$ cat config.mk
export PLATFORM = asap7
export DESIGN_NAME = matrix_keypad_scan
export DESIGN_NICKNAME = d
export VERILOG_FILES = /design/src/rtl/keypad_pkg.sv /design/src/rtl/keypad_debounce.sv /design/src/rtl/matrix_keypad_scan.sv
export SDC_FILE = /design/constraint.sdc
export NUM_CORES = 1
export LEC_CHECK = 0
export ABC_AREA = 1
export BUFFER_PORTS_ARGS = -buffer_cell BUFx2_ASAP7_75t_R
export CELL_PAD_IN_SITES_DETAIL_PLACEMENT = 2
export CELL_PAD_IN_SITES_GLOBAL_PLACEMENT = 2
export CORE_MARGIN = 1.2
export CORE_UTILIZATION = 35
export CORNER = TC
export DETAILED_ROUTE_END_ITERATION = 16
export PLACE_DENSITY_LB_ADDON = 0.1
export SLEW_MARGIN = 20
export SYNTH_ARGS = -nofsm -noshare
export SYNTH_HDL_FRONTEND = slang
export SYNTH_SLANG_ARGS = --single-unit
$ cat constraint.sdc
# times in ps, capacitances in fF
create_clock -name clk -period 340 [get_ports clk]
set_input_delay 17 -clock clk [delete_from_list [all_inputs] [get_ports clk]]
set_output_delay 17 -clock clk [all_outputs]
set_load 3 [all_outputs]
$ cat src/rtl/keypad_pkg.sv
// Shared types and helpers for the matrix keypad scanner.
// Holds the scan FSM state type and a one-hot to index converter.
package keypad_pkg;

    typedef enum logic [1:0] {
        SCAN       = 2'd0,
        DB_PRESS   = 2'd1,
        HELD       = 2'd2,
        DB_RELEASE = 2'd3
    } kp_state_t;

    localparam int MAX_LINES = 8;

    // Assumes at most one bit set; callers qualify with a one-hot test first.
    function automatic logic [2:0] onehot_to_idx(input logic [MAX_LINES-1:0] v);
        logic [2:0] idx;
        idx = '0;
        for (int i = 0; i < MAX_LINES; i++) begin
            if (v[i]) idx = 3'(i);
        end
        return idx;
    endfunction

endpackage

$ cat src/rtl/keypad_debounce.sv
// Stable-cycle counter: done goes high on the CYC-th consecutive cycle with match set.
// Any cycle with clear asserted or match low restarts the count from zero.
module keypad_debounce
    import keypad_pkg::*;
#(
    parameter int CYC = 20000,
    parameter int W   = $clog2(CYC + 1)
) (
    input  logic clk,
    input  logic reset,
    input  logic match,
    input  logic clear,
    output logic done
);

    logic [W-1:0] cnt;

    assign done = match && (cnt == W'(CYC - 1));

    // Saturates at CYC-1 so the count never wraps while the owner lingers.
    always_ff @(posedge clk or posedge reset) begin
        if (reset) begin
            cnt <= '0;
        end else if (clear || !match) begin
            cnt <= '0;
        end else if (!done) begin
            cnt <= cnt + 1'b1;
        end
    end

endmodule

$ cat src/rtl/matrix_keypad_scan.sv
// Row-scanning keypad controller with press/release debounce and one-key acceptance.
// Optional auto-repeat while held is enabled by defining KEYPAD_REPEAT_EN.
//
// state      | meaning
// SCAN       | drive one row, settle, sample; advance row unless exactly one column is high
// DB_PRESS   | row frozen; count cycles the latched column stays the only one high
// HELD       | key accepted; wait for all columns to drop
// DB_RELEASE | count all-zero cycles; a column returning goes back to HELD
module matrix_keypad_scan
    import keypad_pkg::*;
#(
    parameter int ROWS         = 4,
    parameter int COLS         = 4,
    parameter int SETTLE_CYC   = 4,
    parameter int DEBOUNCE_CYC = 20000,
    parameter int REPEAT_DELAY = 500000,
    parameter int REPEAT_CYC   = 100000
) (
    input  logic                            clk,
    input  logic                            reset,
    input  logic [COLS-1:0]                 col,
    output logic [ROWS-1:0]                 rows,
    output logic [$clog2(ROWS*COLS)-1:0]    key_code,
    output logic                            key_valid,
    output logic                            key_release,
    output logic                            key_held
);

    localparam int RW    = $clog2(ROWS);
    localparam int CW    = $clog2(COLS);
    localparam int KW    = $clog2(ROWS * COLS);
    localparam int T_A   = (SETTLE_CYC > DEBOUNCE_CYC) ? SETTLE_CYC : DEBOUNCE_CYC;
    localparam int T_B   = (REPEAT_DELAY > REPEAT_CYC) ? REPEAT_DELAY : REPEAT_CYC;
    localparam int T_MAX = (T_A > T_B) ? T_A : T_B;
    localparam int TW    = $clog2(T_MAX + 1);

    logic [COLS-1:0] col_meta;
    logic [COLS-1:0] col_sync;

    always_ff @(posedge clk or posedge reset) begin
        if (reset) begin
            col_meta <= '0;
            col_sync <= '0;
        end else begin
            col_meta <= col;
            col_sync <= col_meta;
        end
    end

    kp_state_t       state;
    logic [RW-1:0]   row_idx;
    logic [RW-1:0]   row_next;
    logic [CW-1:0]   lat_col;
    logic [COLS-1:0] lat_onehot;
    logic [TW-1:0]   settle_cnt;
    logic            db_match;
    logic            db_clear;
    logic            db_done;
`ifdef KEYPAD_REPEAT_EN
    logic [TW-1:0]   rpt_cnt;
`endif

    assign row_next = (row_idx == RW'(ROWS - 1)) ? '0 : row_idx + 1'b1;

    always_comb begin
        db_match = 1'b0;
        case (state)
            DB_PRESS:   db_match = (col_sync == lat_onehot);
            DB_RELEASE: db_match = (col_sync == '0);
            default:    db_match = 1'b0;
        endcase
    end

    assign db_clear = !((state == DB_PRESS) || (state == DB_RELEASE));

    keypad_debounce #(
        .CYC (DEBOUNCE_CYC),
        .W   (TW)
    ) u_debounce (
        .clk   (clk),
        .reset (reset),
        .match (db_match),
        .clear (db_clear),
        .done  (db_done)
    );

    always_ff @(posedge clk or posedge reset) begin
        if (reset) begin
            state       <= SCAN;
            rows        <= ROWS'(1);
            row_idx     <= '0;
            lat_col     <= '0;
            lat_onehot  <= '0;
            settle_cnt  <= '0;
            key_code    <= '0;
            key_valid   <= 1'b0;
            key_release <= 1'b0;
            key_held    <= 1'b0;
`ifdef KEYPAD_REPEAT_EN
            rpt_cnt     <= '0;
`endif
        end else begin
            key_valid   <= 1'b0;
            key_release <= 1'b0;
            case (state)
                SCAN: begin
                    // Sampling one cycle past the settle window lets the synchronizer catch up with the new row.
                    if (settle_cnt == TW'(SETTLE_CYC)) begin
                        settle_cnt <= '0;
                        if ($onehot(col_sync)) begin
                            state      <= DB_PRESS;
                            lat_onehot <= col_sync;
                            lat_col    <= CW'(onehot_to_idx(8'(col_sync)));
                        end else begin
                            row_idx <= row_next;
                            rows    <= ROWS'(1) << row_next;
                        end
                    end else begin
                        settle_cnt <= settle_cnt + 1'b1;
                    end
                end
                DB_PRESS: begin
                    if (!db_match) begin
                        state   <= SCAN;
                        row_idx <= row_next;
                        rows    <= ROWS'(1) << row_next;
                    end else if (db_done) begin
                        state     <= HELD;
                        key_code  <= KW'(row_idx) * KW'(COLS) + KW'(lat_col);
                        key_valid <= 1'b1;
                        key_held  <= 1'b1;
`ifdef KEYPAD_REPEAT_EN
                        rpt_cnt   <= TW'(REPEAT_DELAY - 1);
`endif
                    end
                end
                HELD: begin
                    if (col_sync == '0) begin
                        state <= DB_RELEASE;
`ifdef KEYPAD_REPEAT_EN
                        if (rpt_cnt != '0) rpt_cnt <= rpt_cnt - 1'b1;
`endif
                    end else begin
`ifdef KEYPAD_REPEAT_EN
                        if (rpt_cnt == '0) begin
                            key_valid <= 1'b1;
                            rpt_cnt   <= TW'(REPEAT_CYC - 1);
                        end else begin
                            rpt_cnt <= rpt_cnt - 1'b1;
                        end
`endif
                    end
                end
                DB_RELEASE: begin
`ifdef KEYPAD_REPEAT_EN
                    if (rpt_cnt != '0) rpt_cnt <= rpt_cnt - 1'b1;
`endif
                    if (col_sync != '0) begin
                        state <= HELD;
                    end else if (db_done) begin
                        state       <= SCAN;
                        key_release <= 1'b1;
                        key_held    <= 1'b0;
                        row_idx     <= row_next;
                        rows        <= ROWS'(1) << row_next;
                    end
                end
                default: state <= SCAN;
            endcase
        end
    end

endmodule
==> flow_metrics.tcl, run 1 <==
set metrics [dict create \
    maxCapViolations 0 \
    run_status "finished, final reports clean" \
    avgSynthCellArea_um2 0.141 \
    cpPeakStageDelay_ps 72 \
    dp_slack_ps 4.99 \
    die_h_um 15.1 \
    crit_path_start_kind "flop" \
    tns_ps 0 \
    final_cells 607 \
    r2r-start "u_debounce.cnt[0]$_DFFE_PP0P_" \
    synth_top_area_cell "DFFASRHQNx1" \
    slew_headroom_pct 51.0 \
    min_from "col[2]" \
    finalClockSkew_ps 3.88 \
    die_w_um 15.1 \
    total_power_mw 0.642 \
    hold_depth 4 \
    hold_viol 0 \
    drtAntennaViolNets 0 \
    syn_area_um2 56.8 \
    dr_total_vias 3498 \
    yosysSeqAreaShare_pct 44.7 \
    synth_compound_area_share_pct 11.6 \
    yosys.cell_types.count 30 \
    cp_max_fo 7 \
    finalNetCount 517 \
    crit_required_ps 385 \
    synth_xor_area_share_pct 7.14 \
    path_delay_family "simple AND/OR/NAND/NOR gates" \
    grt_first_pass_wirelength_mm 1.71 \
    dp_cells 576 \
    worstSkewPairLatency_ps 62 \
    place.gp.congestion 0.537 \
    hold_path.class "in -> reg" \
    drc 0 \
    detail_route.wirelength_mm 1.01 \
    rsz0062_at_grt "false" \
    clk_pin_slew_worst_paths_ps 21 \
    io_pins 17 \
    fmax_ghz 3.10 \
    r2r_cells 8 \
    cts.sinks 67 \
    coreArea_um2 158 \
    overflow 0 \
    place_hpwl_um 761 \
    setup.worst_path.end_class "flop" \
    slowest_stage "DFFASRHQNx1" \
    reg2reg_slack_ps 17 \
    crit_path_cell_trace "NOR2x1 -> AND2x2 -> INVx1 -> NOR3x1 -> AOI21x1 -> INVx4 -> AOI21x1 -> NOR2x2" \
    synth_comb_area_leader "simple AND/OR/NAND/NOR gates" \
    hold_path_end "col_meta[2]$_DFF_PP0_" \
    synth_area_leaders "DFFASRHQNx1, NOR2x1, NAND2x1, XOR2x2, INVx1" \
    yosysTopAreaCellShare_pct 44.7 \
    syn_inst 402 \
    worst_slack_ps 17.1 \
    period_share_pct 95.0 \
    cts_max_level 3 \
    ys.warnings.count 1 \
    finalCriticalPeriod_ps 323 \
    io_buffers 16 \
    crit_top_cell "AOI21x1" \
    clock_path_buffers 2 \
    setup_viol 0 \
    power.density_mw_per_mm2 9690 \
    areaGrowthSynthToFinish_pct 16.7 \
    wire_per_inst_um 1.67 \
    drv_slew 0 \
    row_count 46 \
    p_leak_nw 45.1 \
    track_usage_pct 5.83 \
    holdWs_ps 4.66 \
    drive_gt1_share_pct 22.3 \
    diodes 0 \
    path_class "reg -> reg" \
    arrival_ps 367 \
    cts-root-buf "BUFx4" \
    cp_num_buf_inv 2 \
    grt_max_degree 32 \
    ir_worst_vdd_uv 2180 \
    reg2reg_to "row_idx[0]$_DFFE_PP0P_" \
    initial_core_util_pct 36.0 \
    cts_tree "built" \
    first_iter_violations 27 \
    fp.dieArea_um2 229 \
    synth-simple-area-share_pct 29.6 \
    synthAdderAreaFrac_pct 0 \
    layout_common_cells "DFFASRHQNx1, TIEHIx1, INVx1" \
    worstMarginPinSlew_ps 157 \
    cts_buffers 9 \
    firstDrtPassIters 2 \
    grt_pass1_vias 3516 \
    via_per_inst 5.76 \
    postSynthRegisterBits 67 \
]
[sequential cells by signal, indices dropped and copies added (netlist names), 2 cells and up]
signal          cells
col_meta            4
col_sync            4
key_code            4
lat_col             2
lat_onehot          4
row_idx             2
rows                4
settle_cnt         19
state               2
u_debounce.cnt     19
[synth_stat cells]
| master | n |
|---|---|
| NOR3x1 | 8 |
| AOI21x1 | 19 |
| XOR2x1 | 2 |
| NAND3x1 | 5 |
| BUFx6f | 4 |
| INVx4 | 2 |
| OR3x1 | 8 |
| XNOR2x1 | 1 |
| AND4x1 | 3 |
| AND3x1 | 20 |
| DFFASRHQNx1 | 67 |
| AO21x1 | 24 |
| NOR2x2 | 8 |
| XNOR2x2 | 5 |
| AND2x2 | 16 |
| OA21x2 | 5 |
| NOR2x1 | 60 |
| TIEHIx1 | 1 |
| AO31x2 | 1 |
| AND2x4 | 1 |
| INVx2 | 2 |
| BUFx2 | 3 |
| OAI21x1 | 12 |
| INVx1 | 62 |
| AOI22x1 | 1 |
| NAND2x1 | 39 |
| XOR2x2 | 17 |
| INVx3 | 1 |
| NAND2x2 | 2 |
| OR4x1 | 3 |
[worst register-to-register path, stage by stage, from the launching register on]
cell and delay, ps:
DFFASRHQNx1 72, NOR2x1 28, AND2x2 30, INVx1 17, NOR3x1 40, AOI21x1 53
INVx4 32, AOI21x1 22, NOR2x2 13
[metal layers]
layer | track usage (%) | share of wire [%] | up-vias | wire [um]
M1 | - | - | 1396 | -
M2 | 13.0 | 43 | 2016 | 434
M3 | 11.9 | 52 | 64 | 523
M4 | 1.36 | 3.0 | 22 | 30
M5 | 2.09 | 2.3 | 0 | 23
M6 | 0 | 0 | 0 | 0
M7 | 0 | 0 | - | 0
[cell families (layout without fill, tap and decap cells)]
kind of cell	Yosys count	in the layout
compound gates	62	62
xor+xnor	25	25
buf+inv	74	121
flops	67	67
other cells	1	67
simple gates	173	173
[final cells by class]
| class | count | area [um2] |
|---|---|---|
| Tie cell | 67 | 2.93 |
| Clock inverter | 1 | 0.0875 |
| Timing Repair Buffer | 39 | 3.03 |
| Multi-Input combinational cell | 260 | 27.5 |
| Inverter | 67 | 3.11 |
| Tap cell | 92 | 2.68 |
| Fill cell | 962 | 91.3 |
| Clock buffer | 14 | 1.59 |
| Sequential cell | 67 | 25.4 |
[power by group]
part / total, mW / switching, mW / leakage [nW] / internal, mW
sequential: 0.257 / 0.0408 / 10.4 / 0.216
clock: 0.165 / 0.0815 / 2.03 / 0.0839
combinational: 0.220 / 0.123 / 32.7 / 0.0966
[through the flow]
stage	utilization, %	area (um2)
after global placement	40.2	63.4
after detailed placement	40.2	63.4
final	42.1	66.3
after CTS	41.9	66.0
after floorplan	-	59.7
after global routing	42.1	66.3
[worst max-delay path by stage]
stage	from	end	slack, ps	depth (start not counted)
finish	u_debounce.cnt[0]$_DFFE_PP0P_	row_idx[0]$_DFFE_PP0P_	17	8
global placement	u_debounce.cnt[0]$_DFFE_PP0P_	row_idx[0]$_DFFE_PP0P_	15	8
detailed placement	u_debounce.cnt[0]$_DFFE_PP0P_	rows[0]$_DFFE_PP1P_	5	8
floorplan	col_sync[3]$_DFF_PP0_	row_idx[0]$_DFFE_PP0P_	24	8
global route	u_debounce.cnt[0]$_DFFE_PP0P_	rows[3]$_DFFE_PP0P_	2	7
CTS	u_debounce.cnt[0]$_DFFE_PP0P_	rows[0]$_DFFE_PP1P_	6	8
[timing repair]
item / in CTS / in global routing
gates resized for setup: 0 / 1
endpoints found under the hold margin: 32 / 0
setup buffers: 0 / 2
hold buffers: 14 / 0
endpoints found under the setup margin: 0 / 7
Power figures use the tool's default switching activity.
==> inputs of run 2 (changes only) <==
Clock period 340 ps to 270 ps, I/O delays scaled along.
==> flow_metrics.tcl, run 2 (synthesized netlist as in run 1, its figures left out) <==
set metrics [dict create \
    cts_buffers 9 \
    failed_checks "setup timing" \
    holdWs_ps 6.41 \
    firstDrtPassIters 2 \
    layout_common_cells "DFFASRHQNx1, TIEHIx1, INVx1" \
    grt_first_pass_wirelength_mm 1.83 \
    run_status "finished with violations" \
    n_fill_cell 1024 \
    hold_viol 0 \
    setup.worst_path.end_class "flop" \
    crit_path_start_kind "flop" \
    row_count 46 \
    cts_tree "built" \
    worstSkewPairLatency_ps 65 \
    io_pins 17 \
    crit_path_cell_trace "BUFx3 -> XNOR2x2 -> AOI21x1 -> NAND2x1 -> NAND3x1 -> BUFx6f -> NOR3x1 -> NOR2x2" \
    overflow 0 \
    cp_max_fo 6 \
    worstMarginPinSlew_ps 135 \
    fmax_ghz 3.60 \
    die_w_um 15.1 \
    dp_slack_ps -17.8 \
    finalClockSkew_ps 4.65 \
    drtAntennaViolNets 0 \
    drv_slew 0 \
    path_class "reg -> reg" \
    first_iter_violations 82 \
    period_share_pct 103 \
    place.gp.congestion 0.533 \
    slew_headroom_pct 57.9 \
    clock_path_buffers 2 \
    fp.dieArea_um2 229 \
    cts_max_level 3 \
    ir_worst_vdd_uv 3250 \
    finalNetCount 577 \
    setup_viol 11 \
    worst_slack_ps -8.11 \
    coreArea_um2 158 \
    crit_required_ps 317 \
    top_regs "settle_cnt (19), u_debounce.cnt (19)" \
    io_buffers 16 \
    slowest_stage "DFFASRHQNx1" \
    power.density_mw_per_mm2 11200 \
    clk_pin_slew_worst_paths_ps 25 \
    diodes 0 \
    place_hpwl_um 849 \
    grt_max_degree 28 \
    cpPeakStageDelay_ps 80 \
    dr_total_vias 3728 \
    cts.sinks 67 \
    maxCapViolations 0 \
    finalCriticalPeriod_ps 278 \
    post-route-util_pct 46.3 \
    via_per_inst 5.58 \
    detail_route.wirelength_mm 1.11 \
    p_leak_nw 59.0 \
    wire_per_inst_um 1.67 \
    track_usage_pct 6.23 \
    cp_num_buf_inv 2 \
    areaGrowthSynthToFinish_pct 28.5 \
    arrival_ps 325 \
    grt_pass1_vias 3918 \
    hold_path.class "in -> async" \
    drive_gt1_share_pct 33.0 \
    die_h_um 15.1 \
    initial_core_util_pct 36.0 \
    cts-root-buf "BUFx4" \
    path_delay_family "flip-flops" \
    drc 0 \
    rsz0062_at_grt "true" \
]
-- run 2: what timing repair did --
| action | in CTS | in global routing |
|---|---|---|
| setup buffers | 6 | 3 |
| resized for setup | 13 | 13 |
| cloned | 0 | 1 |
| hold buffers | 18 | 0 |
| pin swaps | 10 | 6 |
| hold endpoints to repair | 28 | 0 |
| endpoints found under the setup margin | 31 | 38 |
-- run 2: power breakdown --
part           internal [mW]  switching (mW)  total (mW)
clock                 0.0740           0.123       0.197
combinational          0.133           0.167       0.300
sequential             0.272          0.0501       0.322
total                  0.479           0.340       0.819
-- run 2: path summary, 6_finish.rpt --
path	startpoint	to	slack, ps	cells after the start
worst min-delay path	reset	settle_cnt[9]$_DFFE_PP0P_	6	4
max in group asynchronous	reset	state[0]$_DFFE_PP0P_	174	5
min in group clk	col[2]	col_meta[2]$_DFF_PP0_	15	5
worst max register to register	col_sync[0]$_DFF_PP0_	row_idx[0]$_DFFE_PP0P_	-8	8
worst min register to register	col_meta[3]$_DFF_PP0_	col_sync[3]$_DFF_PP0_	47	1
worst max-delay path	col_sync[0]$_DFF_PP0_	row_idx[0]$_DFFE_PP0P_	-8	8
-- run 2: final cells by class --
type,count,area (um2),share of cell area [%]
multi-input cells,260,28.3,38.8
flip-flops and latches,67,25.4,34.8
repair buffers,99,8.84,12.1
inverters,67,3.22,4.42
tie cells,67,2.93,4.02
well taps,92,2.68,3.68
clock buffers,9,0.919,1.26
clock inverters,7,0.642,0.879
-- run 2: worst min-delay path, cell delays in order --
cell and delay [ps]:
BUFx2 15, BUFx2 17, BUFx2 18, INVx2 47
-- run 2: layer usage --
layer | vias to the layer above | global-route usage (%) | routed length, um
M6 | 0 | 0 | 0
M1 | 1515 | - | -
M7 | - | 0 | 0
M4 | 19 | 1.33 | 34
M2 | 2128 | 13.5 | 464
M5 | 0 | 2.25 | 28
M3 | 66 | 13.1 | 585
-- run 2: stage by stage --
| step | setup TNS [ps] | total power [mW] | cells | cell area (um2) |
|---|---|---|---|---|
| 3_3_place_gp | -72.7 | 0.618 | 624 | 68.0 |
| 4_1_cts | -95.2 | 0.828 | 664 | 71.8 |
| 3_5_place_dp | -148 | 0.625 | 624 | 68.0 |
| 5_1_grt | -260 | 0.855 | 668 | 73.0 |
| 2_1_floorplan | -293 | 0.570 | 468 | 59.8 |
| 6_report | -68.3 | 0.819 | 668 | 73.0 |
==> inputs of run 3 (changes only) <==
Settings changed: TNS_END_PERCENT from default to 20.
==> flow_metrics.tcl, run 3 (synthesized netlist as in run 1, its figures left out) <==
set metrics [dict create \
    via_per_inst 5.61 \
    setup.worst_path.end_class "flop" \
    diodes 0 \
    top_regs "settle_cnt (19), u_debounce.cnt (19)" \
    coreArea_um2 158 \
    crit_path_start_kind "flop" \
    track_usage_pct 6.34 \
    fmax_ghz 3.62 \
    period_share_pct 102 \
    place_hpwl_um 852 \
    setup_viol 8 \
    io_buffers 16 \
    p_leak_nw 57.3 \
    fp.dieArea_um2 229 \
    drive_gt1_share_pct 31.1 \
    post-route-util_pct 45.8 \
    areaGrowthSynthToFinish_pct 27.1 \
    die_h_um 15.1 \
    maxCapViolations 0 \
    startpoint "col_sync[1]$_DFF_PP0_" \
    overflow 0 \
    detail_route.wirelength_mm 1.12 \
    slew_headroom_pct 65.1 \
    io_pins 17 \
    clk_pin_slew_worst_paths_ps 25 \
    rsz0062_at_grt "true" \
    finalNetCount 574 \
    cts.sinks 67 \
    path_class "reg -> reg" \
    row_count 46 \
    wire_per_inst_um 1.68 \
    first_iter_violations 28 \
    die_w_um 15.1 \
    finalClockSkew_ps 4.80 \
    reg2reg_to "rows[2]$_DFFE_PP0P_" \
    worstMarginPinSlew_ps 112 \
    hold_viol 0 \
    worstSkewPairLatency_ps 64 \
    r2r-start "col_sync[1]$_DFF_PP0_" \
    cts_buffers 9 \
    initial_core_util_pct 36.0 \
    firstDrtPassIters 3 \
    layout_common_cells "DFFASRHQNx1, TIEHIx1, INVx1" \
    drv_slew 0 \
    hold_path.class "in -> async" \
    grt_pass1_vias 3966 \
    cts_tree "built" \
    worst_slack_ps -6.00 \
    finalCriticalPeriod_ps 276 \
    clock_path_buffers 2 \
    grt_max_degree 23 \
    arrival_ps 322 \
    grt_first_pass_wirelength_mm 1.86 \
    cts-root-buf "BUFx4" \
    power.density_mw_per_mm2 11700 \
    dr_total_vias 3732 \
    r2r_cells 8 \
    reg2reg_slack_ps -6 \
    place.gp.congestion 0.538 \
    run_status "finished with violations" \
    failed_checks "setup timing" \
    drc 0 \
    holdWs_ps 3.61 \
    cp_max_fo 6 \
    n_fill_cell 1044 \
    ir_worst_vdd_uv 3020 \
    drtAntennaViolNets 0 \
    crit_required_ps 316 \
    cts_max_level 3 \
]
run 3: cell types whose count changed in the layout (fill, tap and decap cells not counted), sizes merged:
cell | before | now
INV | 74 | 72
BUF | 108 | 107
run 3: report_power, final:
| part | internal (mW) | switching, mW | leakage, nW |
|---|---|---|---|
| sequential | 0.272 | 0.0486 | 10.4 |
| clock | 0.0963 | 0.116 | 2.11 |
| combinational | 0.142 | 0.168 | 44.8 |
run 3: per-stage QoR:
stage / setup TNS [ps] / instance area, um2 / std cells / setup slack (ps) / power, mW
finish: -33.7 / 72.2 / 665 / -6.00 / 0.843
global route: -182 / 72.2 / 665 / -15.4 / 0.878
CTS: -54.0 / 71.6 / 663 / -9.75 / 0.847
detailed placement: -185 / 68.2 / 628 / -15.0 / 0.627
global placement: -95.8 / 68.2 / 628 / -10.5 / 0.623
floorplan: -291 / 59.7 / 468 / -45.2 / 0.570
run 3: layout make-up:
cell class              count  area [um2]  area share, %
well taps                  92        2.68           3.72
multi-input cells         260        27.9           38.6
clock inverters             5       0.423          0.586
flip-flops and latches     67        25.4           35.2
inverters                  67        3.15           4.36
tie cells                  67        2.93           4.06
repair buffers             96        8.43           11.7
clock buffers              11        1.30           1.80
run 3: critical path, cell delays in order (launching register included):
cell	delay, ps
DFFASRHQNx1	80
BUFx3	29
XNOR2x2	35
AOI21x1	18
NAND2x1	17
NAND3x1	22
BUFx6f	25
NOR3x1	18
NOR2x2	11
run 3: worst max path at each step:
| stage | end | slack [ps] | cells after the start |
|---|---|---|---|
| floorplan | row_idx[0]$_DFFE_PP0P_ | -45 | 8 |
| global placement | row_idx[0]$_DFFE_PP0P_ | -11 | 9 |
| detailed placement | row_idx[0]$_DFFE_PP0P_ | -15 | 9 |
| CTS | rows[2]$_DFFE_PP0P_ | -10 | 8 |
| global route | rows[2]$_DFFE_PP0P_ | -15 | 8 |
| finish | rows[2]$_DFFE_PP0P_ | -6 | 8 |
run 3: routing by layer:
metal	GRT usage, %	routed length, um
M7	0	0
M6	0	0
M5	2.01	23
M4	1.42	31
M3	13.2	579
M2	14.1	482
run 3: what timing repair did:
item                                   CTS  global route
endpoints found under the hold margin   23             0
setup endpoints to repair               30            40
hold buffers                            18             0
gates resized for setup                  9             6
setup buffers                            1             2
pin swaps                                4             3
